<file path="src/rtl/negacyclic_fold.sv">
// Folds 2*DIMENSION+1 raw product coefficients modulo x^(DIMENSION+1)+1 and streams out DIMENSION+1 residues mod q.
// Optional macro NEGACYCLIC_FOLD_CENTERED_EN: present out_coeff in centered two's-complement form.
module negacyclic_fold #(
  parameter int unsigned CIPHERTEXT_MODULUS = 1024,
  parameter int unsigned CIPHERTEXT_WIDTH   = 10,
  parameter int unsigned DIMENSION          = 1
) (
  input  logic                        clk,
  input  logic                        rst_n,
  input  logic                        in_valid,
  output logic                        in_ready,
  input  logic [CIPHERTEXT_WIDTH-1:0] in_coeff,
  input  logic                        in_last,
  output logic                        out_valid,
  input  logic                        out_ready,
  output logic [CIPHERTEXT_WIDTH-1:0] out_coeff,
  output logic [DIMENSION:0]          out_index,
  output logic                        out_last,
  output logic                        err
);

  localparam int unsigned W   = CIPHERTEXT_WIDTH;
  localparam int unsigned W1  = CIPHERTEXT_WIDTH + 1;
  localparam int unsigned NI  = 2 * DIMENSION + 1;
  localparam int unsigned KW  = (NI > 1) ? $clog2(NI) : 1;
  localparam int unsigned JW  = (DIMENSION > 0) ? $clog2(DIMENSION + 1) : 1;
  localparam int unsigned IW  = DIMENSION + 1;

  localparam logic [W:0]    Q      = W1'(CIPHERTEXT_MODULUS);
  localparam logic [W:0]    HALF   = W1'(CIPHERTEXT_MODULUS / 2);
  localparam logic [KW-1:0] K_LAST = KW'(2 * DIMENSION);
  localparam logic [KW-1:0] K_FOLD = KW'(DIMENSION + 1);
  localparam logic [KW-1:0] K_MID  = KW'(DIMENSION);
  localparam logic [JW-1:0] J_LAST = JW'(DIMENSION);

  localparam logic [0:0] S_ACCEPT = 1'b0;
  localparam logic [0:0] S_DRAIN  = 1'b1;

  logic [0:0]    r_state, w_state_nxt;
  logic [KW-1:0] r_k, w_k_nxt;
  logic [JW-1:0] r_j, w_j_nxt;
  logic          r_err, w_err_nxt;
  logic [W-1:0]  r_buf [0:DIMENSION];

  logic          w_fold;
  logic [JW-1:0] w_slot;
  logic [W:0]    w_diff;
  logic [W-1:0]  w_modsub;
  logic          w_wr_en;
  logic [W-1:0]  w_wr_data;
  logic [W-1:0]  w_out_val;
  logic [W-1:0]  w_out_fmt;
  logic          w_draining;

  // Upper-half coefficients land on slot k-DIMENSION-1 with a negative sign.
  assign w_fold   = (r_k > K_MID);
  assign w_slot   = w_fold ? JW'(r_k - K_FOLD) : JW'(r_k);

  // Borrow out of the W+1-bit difference selects the +q correction.
  assign w_diff   = {1'b0, r_buf[w_slot]} - {1'b0, in_coeff};
  assign w_modsub = w_diff[W] ? W'(w_diff + Q) : w_diff[W-1:0];

  always_comb begin
    w_state_nxt = r_state;
    w_k_nxt     = r_k;
    w_j_nxt     = r_j;
    w_err_nxt   = r_err;
    w_wr_en     = 1'b0;
    w_wr_data   = in_coeff;
    case (r_state)
      S_ACCEPT: begin
        if (in_valid) begin
          w_wr_en   = 1'b1;
          w_wr_data = w_fold ? w_modsub : in_coeff;
          if (in_last != (r_k == K_LAST)) begin
            w_err_nxt = 1'b1;
          end
          if (r_k == K_LAST) begin
            w_state_nxt = S_DRAIN;
            w_k_nxt     = '0;
          end else begin
            w_k_nxt = r_k + 1'b1;
          end
        end
      end
      S_DRAIN: begin
        if (out_ready) begin
          if (r_j == J_LAST) begin
            w_state_nxt = S_ACCEPT;
            w_j_nxt     = '0;
          end else begin
            w_j_nxt = r_j + 1'b1;
          end
        end
      end
      default: w_state_nxt = S_ACCEPT;
    endcase
  end

  always_ff @(posedge clk or negedge rst_n) begin
    if (!rst_n) begin
      r_state <= S_ACCEPT;
      r_k     <= '0;
      r_j     <= '0;
      r_err   <= 1'b0;
      for (int unsigned i = 0; i < IW; i++) begin
        r_buf[JW'(i)] <= '0;
      end
    end else begin
      r_state <= w_state_nxt;
      r_k     <= w_k_nxt;
      r_j     <= w_j_nxt;
      r_err   <= w_err_nxt;
      if (w_wr_en) begin
        r_buf[w_slot] <= w_wr_data;
      end
    end
  end

  assign w_draining = (r_state == S_DRAIN);
  assign w_out_val  = r_buf[r_j];

`ifdef NEGACYCLIC_FOLD_CENTERED_EN
  // Residues above floor(q/2) map to v-q, reinterpreted as two's complement.
  assign w_out_fmt = ({1'b0, w_out_val} > HALF) ? W'({1'b0, w_out_val} - Q) : w_out_val;
`else
  assign w_out_fmt = w_out_val;
`endif

  assign in_ready  = (r_state == S_ACCEPT);
  assign out_valid = w_draining;
  assign out_coeff = w_draining ? w_out_fmt : '0;
  assign out_index = w_draining ? IW'(r_j) : '0;
  assign out_last  = w_draining && (r_j == J_LAST);
  assign err       = r_err;

endmodule

</file>
<file path="config.mk">
export PLATFORM = asap7
export DESIGN_NAME = negacyclic_fold
export DESIGN_NICKNAME = d
export VERILOG_FILES = /design/src/rtl/negacyclic_fold.sv
export SDC_FILE = /design/constraint.sdc
export NUM_CORES = 1
export LEC_CHECK = 0
export BUFFER_PORTS_ARGS = -buffer_cell BUFx2_ASAP7_75t_R
export CORE_AREA = 0.5 0.5 12.1 7.7
export CORNER = TC
export DETAILED_ROUTE_END_ITERATION = 10
export DIE_AREA = 0 0 12.6 8.2
export PLACE_DENSITY = 0.69
export SYNTH_ARGS = -nofsm -noshare
export SYNTH_HDL_FRONTEND = slang
export SYNTH_SLANG_ARGS = --single-unit
export TNS_END_PERCENT = 5
</file>
<file path="constraint.sdc">
# times in ps, capacitances in fF
create_clock -name clk -period 465 [get_ports clk]
set_input_delay 93 -clock clk [delete_from_list [all_inputs] [get_ports clk]]
set_output_delay 93 -clock clk [all_outputs]
set_load 5 [all_outputs]
</file>
---- Word-level counts from Yosys, hierarchy flattened ----
Cells that the tools add are included.
word-level totals
  input port bits ......................... 15
  word-level logic and storage cells ...... 50
  bits in registers ....................... 25
operators by class
  add/sub/neg operators ................... 5
  eq/ne operators ......................... 2
  bitwise logic cells ..................... 3
  order comparisons ....................... 4
  mux-type cells .......................... 25
  reduce and logical (&&, ||, !) cells .... 5
operator list
  cell                     count
  $mux W10                 12
  $bwmux W20               1
  $sub A10 B10 Y11         1
  $add A10 B1 Y10 const B  1
  $demux W10 S1            1
  $mux W1                  9
  $ge A2 B2 Y1 const B     2
  $not A1 Y2               2
  $reduce_and A2 Y1        2
  $reduce_and A3 Y1        1
  $add A2 B1 Y2 const B    1
  $eq A2 B2 Y1 const B     1
  $gt A2 B1 Y1 const B     1
  $logic_and A1 B1 Y1      2
  $lt A2 B1 Y1 const B     1
  $mux W2                  1
  $pmux W1 S2              1
  $add A1 B1 Y1 const B    1
  $ne A1 B1 Y1             1
  $not A1 Y1               1
  $sub A1 B1 Y1 const B    1

---- Depth between registers and ports, before layout ----
Gate-level depths: netlist (run 1).
  word-level depth ........................ 13
  mapped depth ............................ 11
  mapped depth without buffers ............ 10

---- Least setup slack after synthesis (run 1) ----
No wires, ideal clock.
  path kind ............................... register -> register
  from .................................... register r_k[0]
  to ...................................... register r_buf[18] (netlist bit)
  data required time ...................... 456.6 ps
  arrival ................................. 415.1 ps
  path slack .............................. 41.6 ps
  setup time .............................. 8.4 ps
  cell stages (with the launch flop) ...... 12
  cells stage by stage .................... DFFASRHQNx1 > INVx2 > BUFx2 > AO21x1 > INVx1 > FAx1 > AO21x1 > AO221x1 > OA211x2 > OR5x1 > OA211x2 > AO21x2
on the way
  cells in the longest elaborated chain, start to end .. 13
  elaborated cells on any way between the ends .. 19
  those cells by class .................... add/sub: 3; order compare: 3; mux: 11; bitwise: 1; reduce/logical: 1
RTL lines
  element                                               line     text
  from (decl)                                           40       logic [KW-1:0] r_k, w_k_nxt;
  from (signal assigned)                                111      r_k <= w_k_nxt;
  $gt A2 B1 Y1 / $sub A1 B1 Y1 (equally long branches)  56, 57
  $mux W1                                               57       assign w_slot = w_fold ? JW'(r_k - K_FOLD) : JW'(r_k);
  $not A1 Y2 (implied by the code)                      60, 115
  $mux W10 (implied by the code) (3 in a row)           60       assign w_diff = {1'b0, r_buf[w_slot]} - {1'b0, in_coeff};
  $sub A10 B10 Y11                                      60
  $add A10 B1 Y10                                       61       assign w_modsub = w_diff[W] ? W'(w_diff + Q) : w_diff[W-1:0];
  $mux W10                                              61
  $mux W10                                              74       w_wr_data = w_fold ? w_modsub : in_coeff;
  $mux W10                                              72       if (in_valid) begin
  $mux W10                                              70       case (r_state)
  $bwmux W20 (*)                                        115      r_buf[w_slot] <= w_wr_data;
  to (signal, indexed assignment)                       115
  to (decl)                                             43       logic [W-1:0] r_buf [0:DIMENSION];
Mark *: on every way between the ends. The rest lies on a longest branch, timed or not. The select of a mux whose other input is x is not followed.
A chain may end at the register's enable or synchronous reset.

---- Final worst setup path (run 1) ----
Ends and elaborated chain as after synthesis.

==> metrics.cfg, run 1 <==
[clocking]
insertion_delay_ps=57
cts_tree=built
ctsHoldBuffers=0
post_cts_resized=0
cts_sinks=25
cts_root_buf=BUFx4
cts_setup_buffers=0
cts_inserted_buffers=3
cts_max_level=1
path_clk_slew_ps=30
cts.path.max_buffers=2

[yosys]
netlist_instances=260
syn-cell-area_sq_um=33.7
synth_top_area_share=0.282
synth_seq_cells=25
yosys.area.top_type=DFFASRHQNx1
yosys.cell_types.count=35
synth.yosys.warnings=1
synth-seq-area-share=0.282
synth_ff_type=DFFASRHQNx1
async_flop_share=1.00
synth_area_leaders=DFFASRHQNx1 28%, AND2x2 8.3%, NAND2x1 6.8%
synth.avg_cell_area_sq_um=0.129

[global_routing]
grt_first_pass_wirelength_um=1110
grt_usage=0.0864
grt_max_degree=26
overflow=0
grt_pass1_vias=2208

[pwr]
power.total_uw=650
power.leakage_nw=26.0
ir_drop_mv=3.46
power_density_mw_per_mm2=17100

[route]
wl_per_cell_um=2.00
vias=2570
routed_via_density=7.16
first_pass_iters=4
ant_nets=0
drt-initial-drc-count=76
drcViolationCount=0
drt_wl_total_um=718

[critical_path]
crit_arrival_ps=475
slowest_delay_ps=91
r2r_setup_slack_ps=43
worst_setup_path_end_kind=flop
path_cells=AND2x2, AO21x1, NAND2x1, FAx1, AO21x1, AO221x1, OA211x2, OR5x1, OA211x2, AO21x2
critPathLaunchType=flop
timing.rr.start=r_k[0]
worst-endpoint-required_ps=518
crit_slowest_cell=DFFASRHQNx1
critPathKind=flop to flop
critPathTopFamily=compound AO/OA/AOI/OAI gates
rr_worst_depth=10
worstPathMaxFanout=7
crit_buf_inv=0
rr_endpoint=r_buf[18]

[floorplan]
pin_count=31
initial_core_util=0.415
die_x_um=12.6
die_y_um=8.20
core_sq_um=81.1
die-area_sq_um=103
row_count=26

[place]
gp_congestion=0.540
dpl.hpwl_um=533
portBuffers=29

[timing]
holdWs_ps=50.6
slew_headroom=0.348
min_period_ps=422
hold_viol=0
rsz0062_at_grt=false
setup_tns_ps=0
worstMarginPinSlew_ps=209
drv_slew=0
max_freq_ghz=2.37
finClkSkew_ps=3.98
final-setup-viol-count=0
period_share=0.907

[layout]
final_common_cell=AND2x2
area_growth_pct=13.2
final_cell_mix=32 x AND2x2, 29 x BUFx2, 26 x NAND2x1, 25 x DFFASRHQNx1, 25 x TIEHIx1
drive_gt1_frac=0.453
fin_nets=324
num_antenna_cells=0

[worst_hold_path]
min_path_type=input port to asynchronous set/reset pin

[flow_run]
drv_cap=0

[status]
status=complete, no violations

==> how the worst max path moves through the flow <==
stage	start	to	slack (ps)	depth (start not counted)
3_5_place_dp	r_k[0]	r_buf[18]	49	10
6_report	r_k[0]	r_buf[18]	43	10
5_1_grt	r_k[0]	r_buf[18]	36	10
3_3_place_gp	r_k[0]	r_buf[18]	58	10
2_1_floorplan	r_k[0]	r_buf[18]	42	11
4_1_cts	r_k[0]	r_buf[18]	47	10
==> cells by family after synthesis <==
| kind of cell | share of synthesized area |
|---|---|
| compound gates | 0.276 |
| xor+xnor | 0.0771 |
| fa+ha+maj | 0.0373 |
| buf+inv | 0.0620 |
| flops | 0.282 |
| other cells | 0.00260 |
| simple gates | 0.263 |
==> cell usage after synthesis (2+ instances only) <==
library cell   n
AOI21x1        8
NOR3x1         2
XNOR2x1        2
OR5x1          3
NAND3x1        4
AND2x2        32
AO221x1        4
OR2x2          4
AO211x2        3
AO21x1        16
OA22x2         2
DFFASRHQNx1   25
OA21x2        13
NOR2x1         6
OA31x2         4
AO222x2        2
AO21x2         6
NAND2x1       26
OAI21x1        3
OR3x1         10
BUFx2         12
AND3x1         7
OA211x2       13
INVx1         23
XNOR2x2       13
MAJx2          8
==> power breakdown <==
group / total, mW / internal [mW] / switching (mW)
Clock: 0.0417 / 0.0208 / 0.0209
Sequential: 0.154 / 0.108 / 0.0462
Combinational: 0.454 / 0.228 / 0.226
==> state kept, by name, summed over array words and instances (netlist names) <==
name and count:
r_buf 20, err 1, out_valid 1, r_j 1, r_k 2
==> metal layers <==
metal	track usage	vias up	routed length (um)
M7	0	-	0
M2	0.233	1449	325
M6	0	0	0
M1	-	958	-
M4	0.0232	25	68
M3	0.153	138	311
M5	0.0109	0	13
==> final cells by class <==
type / instances / area [sq um]
well taps: 52 / 1.52
repair buffers: 32 / 2.38
flip-flops and latches: 25 / 9.48
tie cells: 26 / 1.14
fillers: 435 / 43.0
clock buffers: 4 / 0.510
inverters: 24 / 1.06
multi-input cells: 196 / 22.0
==> stage by stage <==
step | util | cells | worst slack (ps) | instance area [sq um]
3_3_place_gp | 0.463 | 355 | 58.1 | 37.6
6_report | 0.469 | 359 | 43.2 | 38.1
4_1_cts | 0.469 | 359 | 46.5 | 38.1
3_5_place_dp | 0.463 | 355 | 48.6 | 37.6
2_1_floorplan | - | 284 | 41.6 | 34.7
5_1_grt | 0.469 | 359 | 36.0 | 38.1
Power figures use the tool's default switching activity.
==> run 2, diff against run 1 <==
--- a/config.mk
+++ b/config.mk
@@ -10,7 +10,9 @@
 export CORNER = TC
 export DETAILED_ROUTE_END_ITERATION = 10
 export DIE_AREA = 0 0 12.6 8.2
+export MAX_ROUTING_LAYER = M5
 export PLACE_DENSITY = 0.69
+export SLEW_MARGIN = 10
 export SYNTH_ARGS = -nofsm -noshare
 export SYNTH_HDL_FRONTEND = slang
 export SYNTH_SLANG_ARGS = --single-unit
==> run 2 against run 1 <==
  * Register-to-register slack better by 3 ps
  * Combinational power hardly changed
  * Die area is the same
  * Fmax grew 0.81%
  * Critical path depth unchanged
  * Critical path type unchanged
  * Critical endpoint unchanged
==> metrics.cfg, run 2 (synthesis results as in run 1) <==
[clocking]
cts_setup_buffers=0
cts_sinks=25
cts_tree=built
post_cts_resized=0
cts_inserted_buffers=3
ctsHoldBuffers=0
cts.path.max_buffers=2
cts_root_buf=BUFx4
cts_max_level=1
insertion_delay_ps=56
path_clk_slew_ps=30

[floorplan]
initial_core_util=0.415
die-area_sq_um=103
die_x_um=12.6
row_count=26
die_y_um=8.20
pin_count=31
core_sq_um=81.1

[timing]
worstMarginPinSlew_ps=212
drv_slew=0
min_period_ps=418
max_freq_ghz=2.39
slew_headroom=0.337
hold_viol=0
setup_tns_ps=0
finClkSkew_ps=4.72
rsz0062_at_grt=false
final-setup-viol-count=0
fin_ws_ps=46.6
period_share=0.900

[flow_run]
drv_cap=0

[layout]
final_common_cell=AND2x2
final_cell_mix=32 x AND2x2, 30 x BUFx2, 26 x NAND2x1, 25 x DFFASRHQNx1, 25 x TIEHIx1
drive_gt1_frac=0.453
num_antenna_cells=0
top_register=r_buf
fin_util=0.468
reg_top3=r_buf (20), r_k (2)
fillers=451
largest_reg_flops=20
regArea_sq_um=9.48
multi_input_area_sq_um=22.0
area_growth_pct=12.8
fin_nets=324

[pwr]
power.leakage_nw=25.8
ir_drop_mv=2.70
power_density_mw_per_mm2=17000
power.total_uw=644

[critical_path]
rr_worst_depth=10
timing.rr.start=r_k[0]
r2r_setup_slack_ps=47
worst-endpoint-required_ps=519
critPathLaunchType=flop
crit_arrival_ps=472
critPathKind=flop to flop
rr_endpoint=r_buf[18]
worstPathMaxFanout=7
worst_setup_path_end_kind=flop

[route]
first_pass_iters=4
vias=2528
wl_m3_um=315
drt-initial-drc-count=48
drcViolationCount=0
wl_per_cell_um=2.03
wl_m4_um=71
wl_m2_um=327
drt_wl_total_um=727
ant_nets=0
routed_via_density=7.04

[place]
dpl.hpwl_um=549
place_ws_ps=49.8
gp_congestion=0.609
portBuffers=29

[global_routing]
grt_usage=0.117
grt_max_degree=26
overflow=0
grt_pass1_vias=2286
grt_first_pass_wirelength_um=1170

[worst_hold_path]
min_path_type=input port to asynchronous set/reset pin

[status]
status=complete, no violations

## run 2: changes by cell type in the layout (fill, tap and decap cells not counted)
cell    previous run  this run
BUFx10             1         0
BUFx2             29        30
## run 2: worst max-delay path by stage
stage                start        end  slack [ps]
finish              r_k[0]  r_buf[18]          47
detailed placement  r_k[0]  r_buf[18]          50
global route        r_k[0]  r_buf[18]          36
floorplan           r_k[0]  r_buf[18]          42
CTS                 r_k[0]  r_buf[18]          47
global placement    r_k[0]  r_buf[18]          58
## run 2: worst max-delay path, stage by stage (launching register included)
cell and delay, ps:
DFFASRHQNx1 90, AND2x2 34, AO21x1 28, NAND2x1 18
FAx1 30, AO21x1 29, AO221x1 31, OA211x2 46
OR5x1 47, OA211x2 38, AO21x2 25
## run 2: where the power goes
group	internal, mW	leakage (nW)	switching, mW
registers	0.108	4.58	0.0465
logic	0.228	20.8	0.227
clock network	0.0139	0.426	0.0209
## run 2: layout make-up
| type | instances | share of cell area |
|---|---|---|
| Clock buffer | 4 | 0.00999 |
| Multi-Input combinational cell | 196 | 0.580 |
| Tap cell | 52 | 0.0400 |
| Inverter | 24 | 0.0280 |
| Tie cell | 26 | 0.0300 |
| Timing Repair Buffer | 32 | 0.0626 |
| Sequential cell | 25 | 0.250 |
## run 2: metal layers
layer,vias to the layer above,GRT usage,share of wire
M1,958,-,-
M2,1398,0.242,0.45
M3,149,0.162,0.43
M4,23,0.0251,0.098
M5,0,0.0109,0.017
M6,0,-,0
M7,-,-,0
## run 2: through the flow
step	hold slack, ps	std cells	cell area [sq um]
3_5_place_dp	68.8	355	37.6
3_3_place_gp	68.0	355	37.6
2_1_floorplan	71.8	284	34.7
4_1_cts	52.6	359	38.0
5_1_grt	52.2	359	38.0
6_report	49.8	359	38.0
==> run 3, diff against run 2 <==
--- a/config.mk
+++ b/config.mk
@@ -12,6 +12,7 @@
 export DIE_AREA = 0 0 12.6 8.2
 export MAX_ROUTING_LAYER = M5
 export PLACE_DENSITY = 0.69
+export SETUP_SLACK_MARGIN = 50.0
 export SLEW_MARGIN = 10
 export SYNTH_ARGS = -nofsm -noshare
 export SYNTH_HDL_FRONTEND = slang
==> run 3 against run 2 <==
  * Critical endpoint unchanged
  * Combinational power grew 1%
  * Clock power is essentially flat
  * Die area is the same
  * Sequential power is essentially flat
  * Critical path type unchanged
  * Worst setup slack gained 6.5 ps
  * Largest power group unchanged
  * Clock-buffer cell count shrank 1
==> metrics.cfg, run 3 (synthesis results as in run 1) <==
[status]
status=complete, no violations

[layout]
area_growth_pct=13.6
final_common_cell=AND2x2
fin_nets=327
instances_no_fill=362
reg_top3=r_buf (20), r_k (2)
largest_reg_flops=20
num_antenna_cells=0
drive_gt1_frac=0.458
final_cell_mix=32 x AND2x2, 29 x BUFx2, 26 x NAND2x1, 25 x DFFASRHQNx1, 25 x TIEHIx1
top_register=r_buf
multi_input_area_sq_um=22.0
regArea_sq_um=9.48
fillers=444

[route]
drcViolationCount=0
routed_via_density=7.25
vias=2623
wl_per_cell_um=2.02
drt-initial-drc-count=73
drt_wl_total_um=731
wl_m3_um=325
first_pass_iters=4
wl_m4_um=71
ant_nets=0
wl_m2_um=324

[floorplan]
pin_count=31
row_count=26
die_y_um=8.20
die-area_sq_um=103
core_sq_um=81.1
initial_core_util=0.415
die_x_um=12.6

[critical_path]
worst_setup_path_end_kind=flop
critPathKind=flop to flop
timing.rr.start=r_k[0]
critPathLaunchType=flop
r2r_setup_slack_ps=53
crit_start=r_k[0]
worst-endpoint-required_ps=521
path_cells=AND2x2, AO21x1, NAND2x1, FAx1, AO21x1, AO221x1, OA211x2, OR5x1, OA211x2, AO21x2
worstPathMaxFanout=6
crit_arrival_ps=468
slowest_delay_ps=84
crit_slowest_cell=DFFASRHQNx1

[global_routing]
overflow=0
grt_usage=0.114
grt_first_pass_wirelength_um=1160
grt_pass1_vias=2345
grt_max_degree=26

[timing]
final-setup-viol-count=0
holdWs_ps=49.9
max_freq_ghz=2.43
slew_headroom=0.349
min_period_ps=412
hold_viol=0
drv_slew=0
rsz0062_at_grt=true
worstMarginPinSlew_ps=208
setup_tns_ps=0
period_share=0.886
finClkSkew_ps=3.28

[clocking]
cts_tree=built
insertion_delay_ps=56
cts.path.max_buffers=2
cts_root_buf=BUFx4
path_clk_slew_ps=31
cts_max_level=1
post_cts_resized=0
cts_inserted_buffers=3
cts_sinks=25

[place]
gp_congestion=0.597
portBuffers=29
dpl.hpwl_um=544
placed_cells=355

[pwr]
power_density_mw_per_mm2=17000
ir_drop_mv=3.06
power.leakage_nw=26.1

[worst_hold_path]
min_path_type=input port to asynchronous set/reset pin

[flow_run]
drv_cap=0

## run 3: changes by cell type in the layout (fill, tap and decap cells not counted)
cell / before / now
BUFx3: 3 / 6
INVx4: 0 / 1
BUFx2: 30 / 29
## run 3: report_power, final
group / switching, mW / leakage, nW / internal [mW]
logic: 0.228 / 21.1 / 0.233
registers: 0.0463 / 4.58 / 0.108
clock network: 0.0223 / 0.460 / 0.0129
## run 3: repair_timing
item / in CTS / in global routing
gates cloned: 0 / 0
pin swaps: 0 / 7
setup buffers: 2 / 1
hold buffers: 0 / 0
setup endpoints to repair: 1 / 2
endpoints found under the hold margin: 0 / 0
## run 3: final timing paths
kind | to | cells after the start
max | r_buf[18] | 10
min | r_buf[7] | 1
max reg2reg | r_buf[18] | 10
min reg2reg | err | 2
max in group asynchronous | r_buf[1] | 1
min in group clk | out_valid | 3
## run 3: area by class of cell
type,instances,area share
clock buffer,3,0.00801
clock inverter,1,0.00229
inverter,24,0.0278
multi-input combinational,196,0.576
sequential,25,0.248
tap,52,0.0397
tie,26,0.0297
timing repair buffer,35,0.0690
## run 3: worst max-delay path: cells and delay by family (launching register included)
| family | cells | cell delay, ps |
|---|---|---|
| AO/OA/AOI/OAI | 6 | 195 |
| adder cells (fa/ha/maj) | 1 | 29 |
| flip-flops | 1 | 84 |
| AND/OR/NAND/NOR | 3 | 102 |
## run 3: layer usage
metal | global-route usage | vias to the layer above | share of wire
M1 | - | 967 | -
M2 | 0.229 | 1476 | 0.44
M3 | 0.163 | 153 | 0.44
M4 | 0.0255 | 27 | 0.097
M5 | 0.00881 | 0 | 0.014
M6 | - | 0 | 0
M7 | - | - | 0
## run 3: per-stage QoR
step / total power [mW] / util / setup slack [ps] / area (sq um)
finish: 0.650 / 0.471 / 53.1 / 38.2
global route: 0.673 / 0.471 / 42.4 / 38.2
CTS: 0.647 / 0.470 / 53.6 / 38.1
detailed placement: 0.609 / 0.463 / 45.5 / 37.6
global placement: 0.606 / 0.463 / 56.3 / 37.6
floorplan: 0.554 / - / 51.5 / 34.8
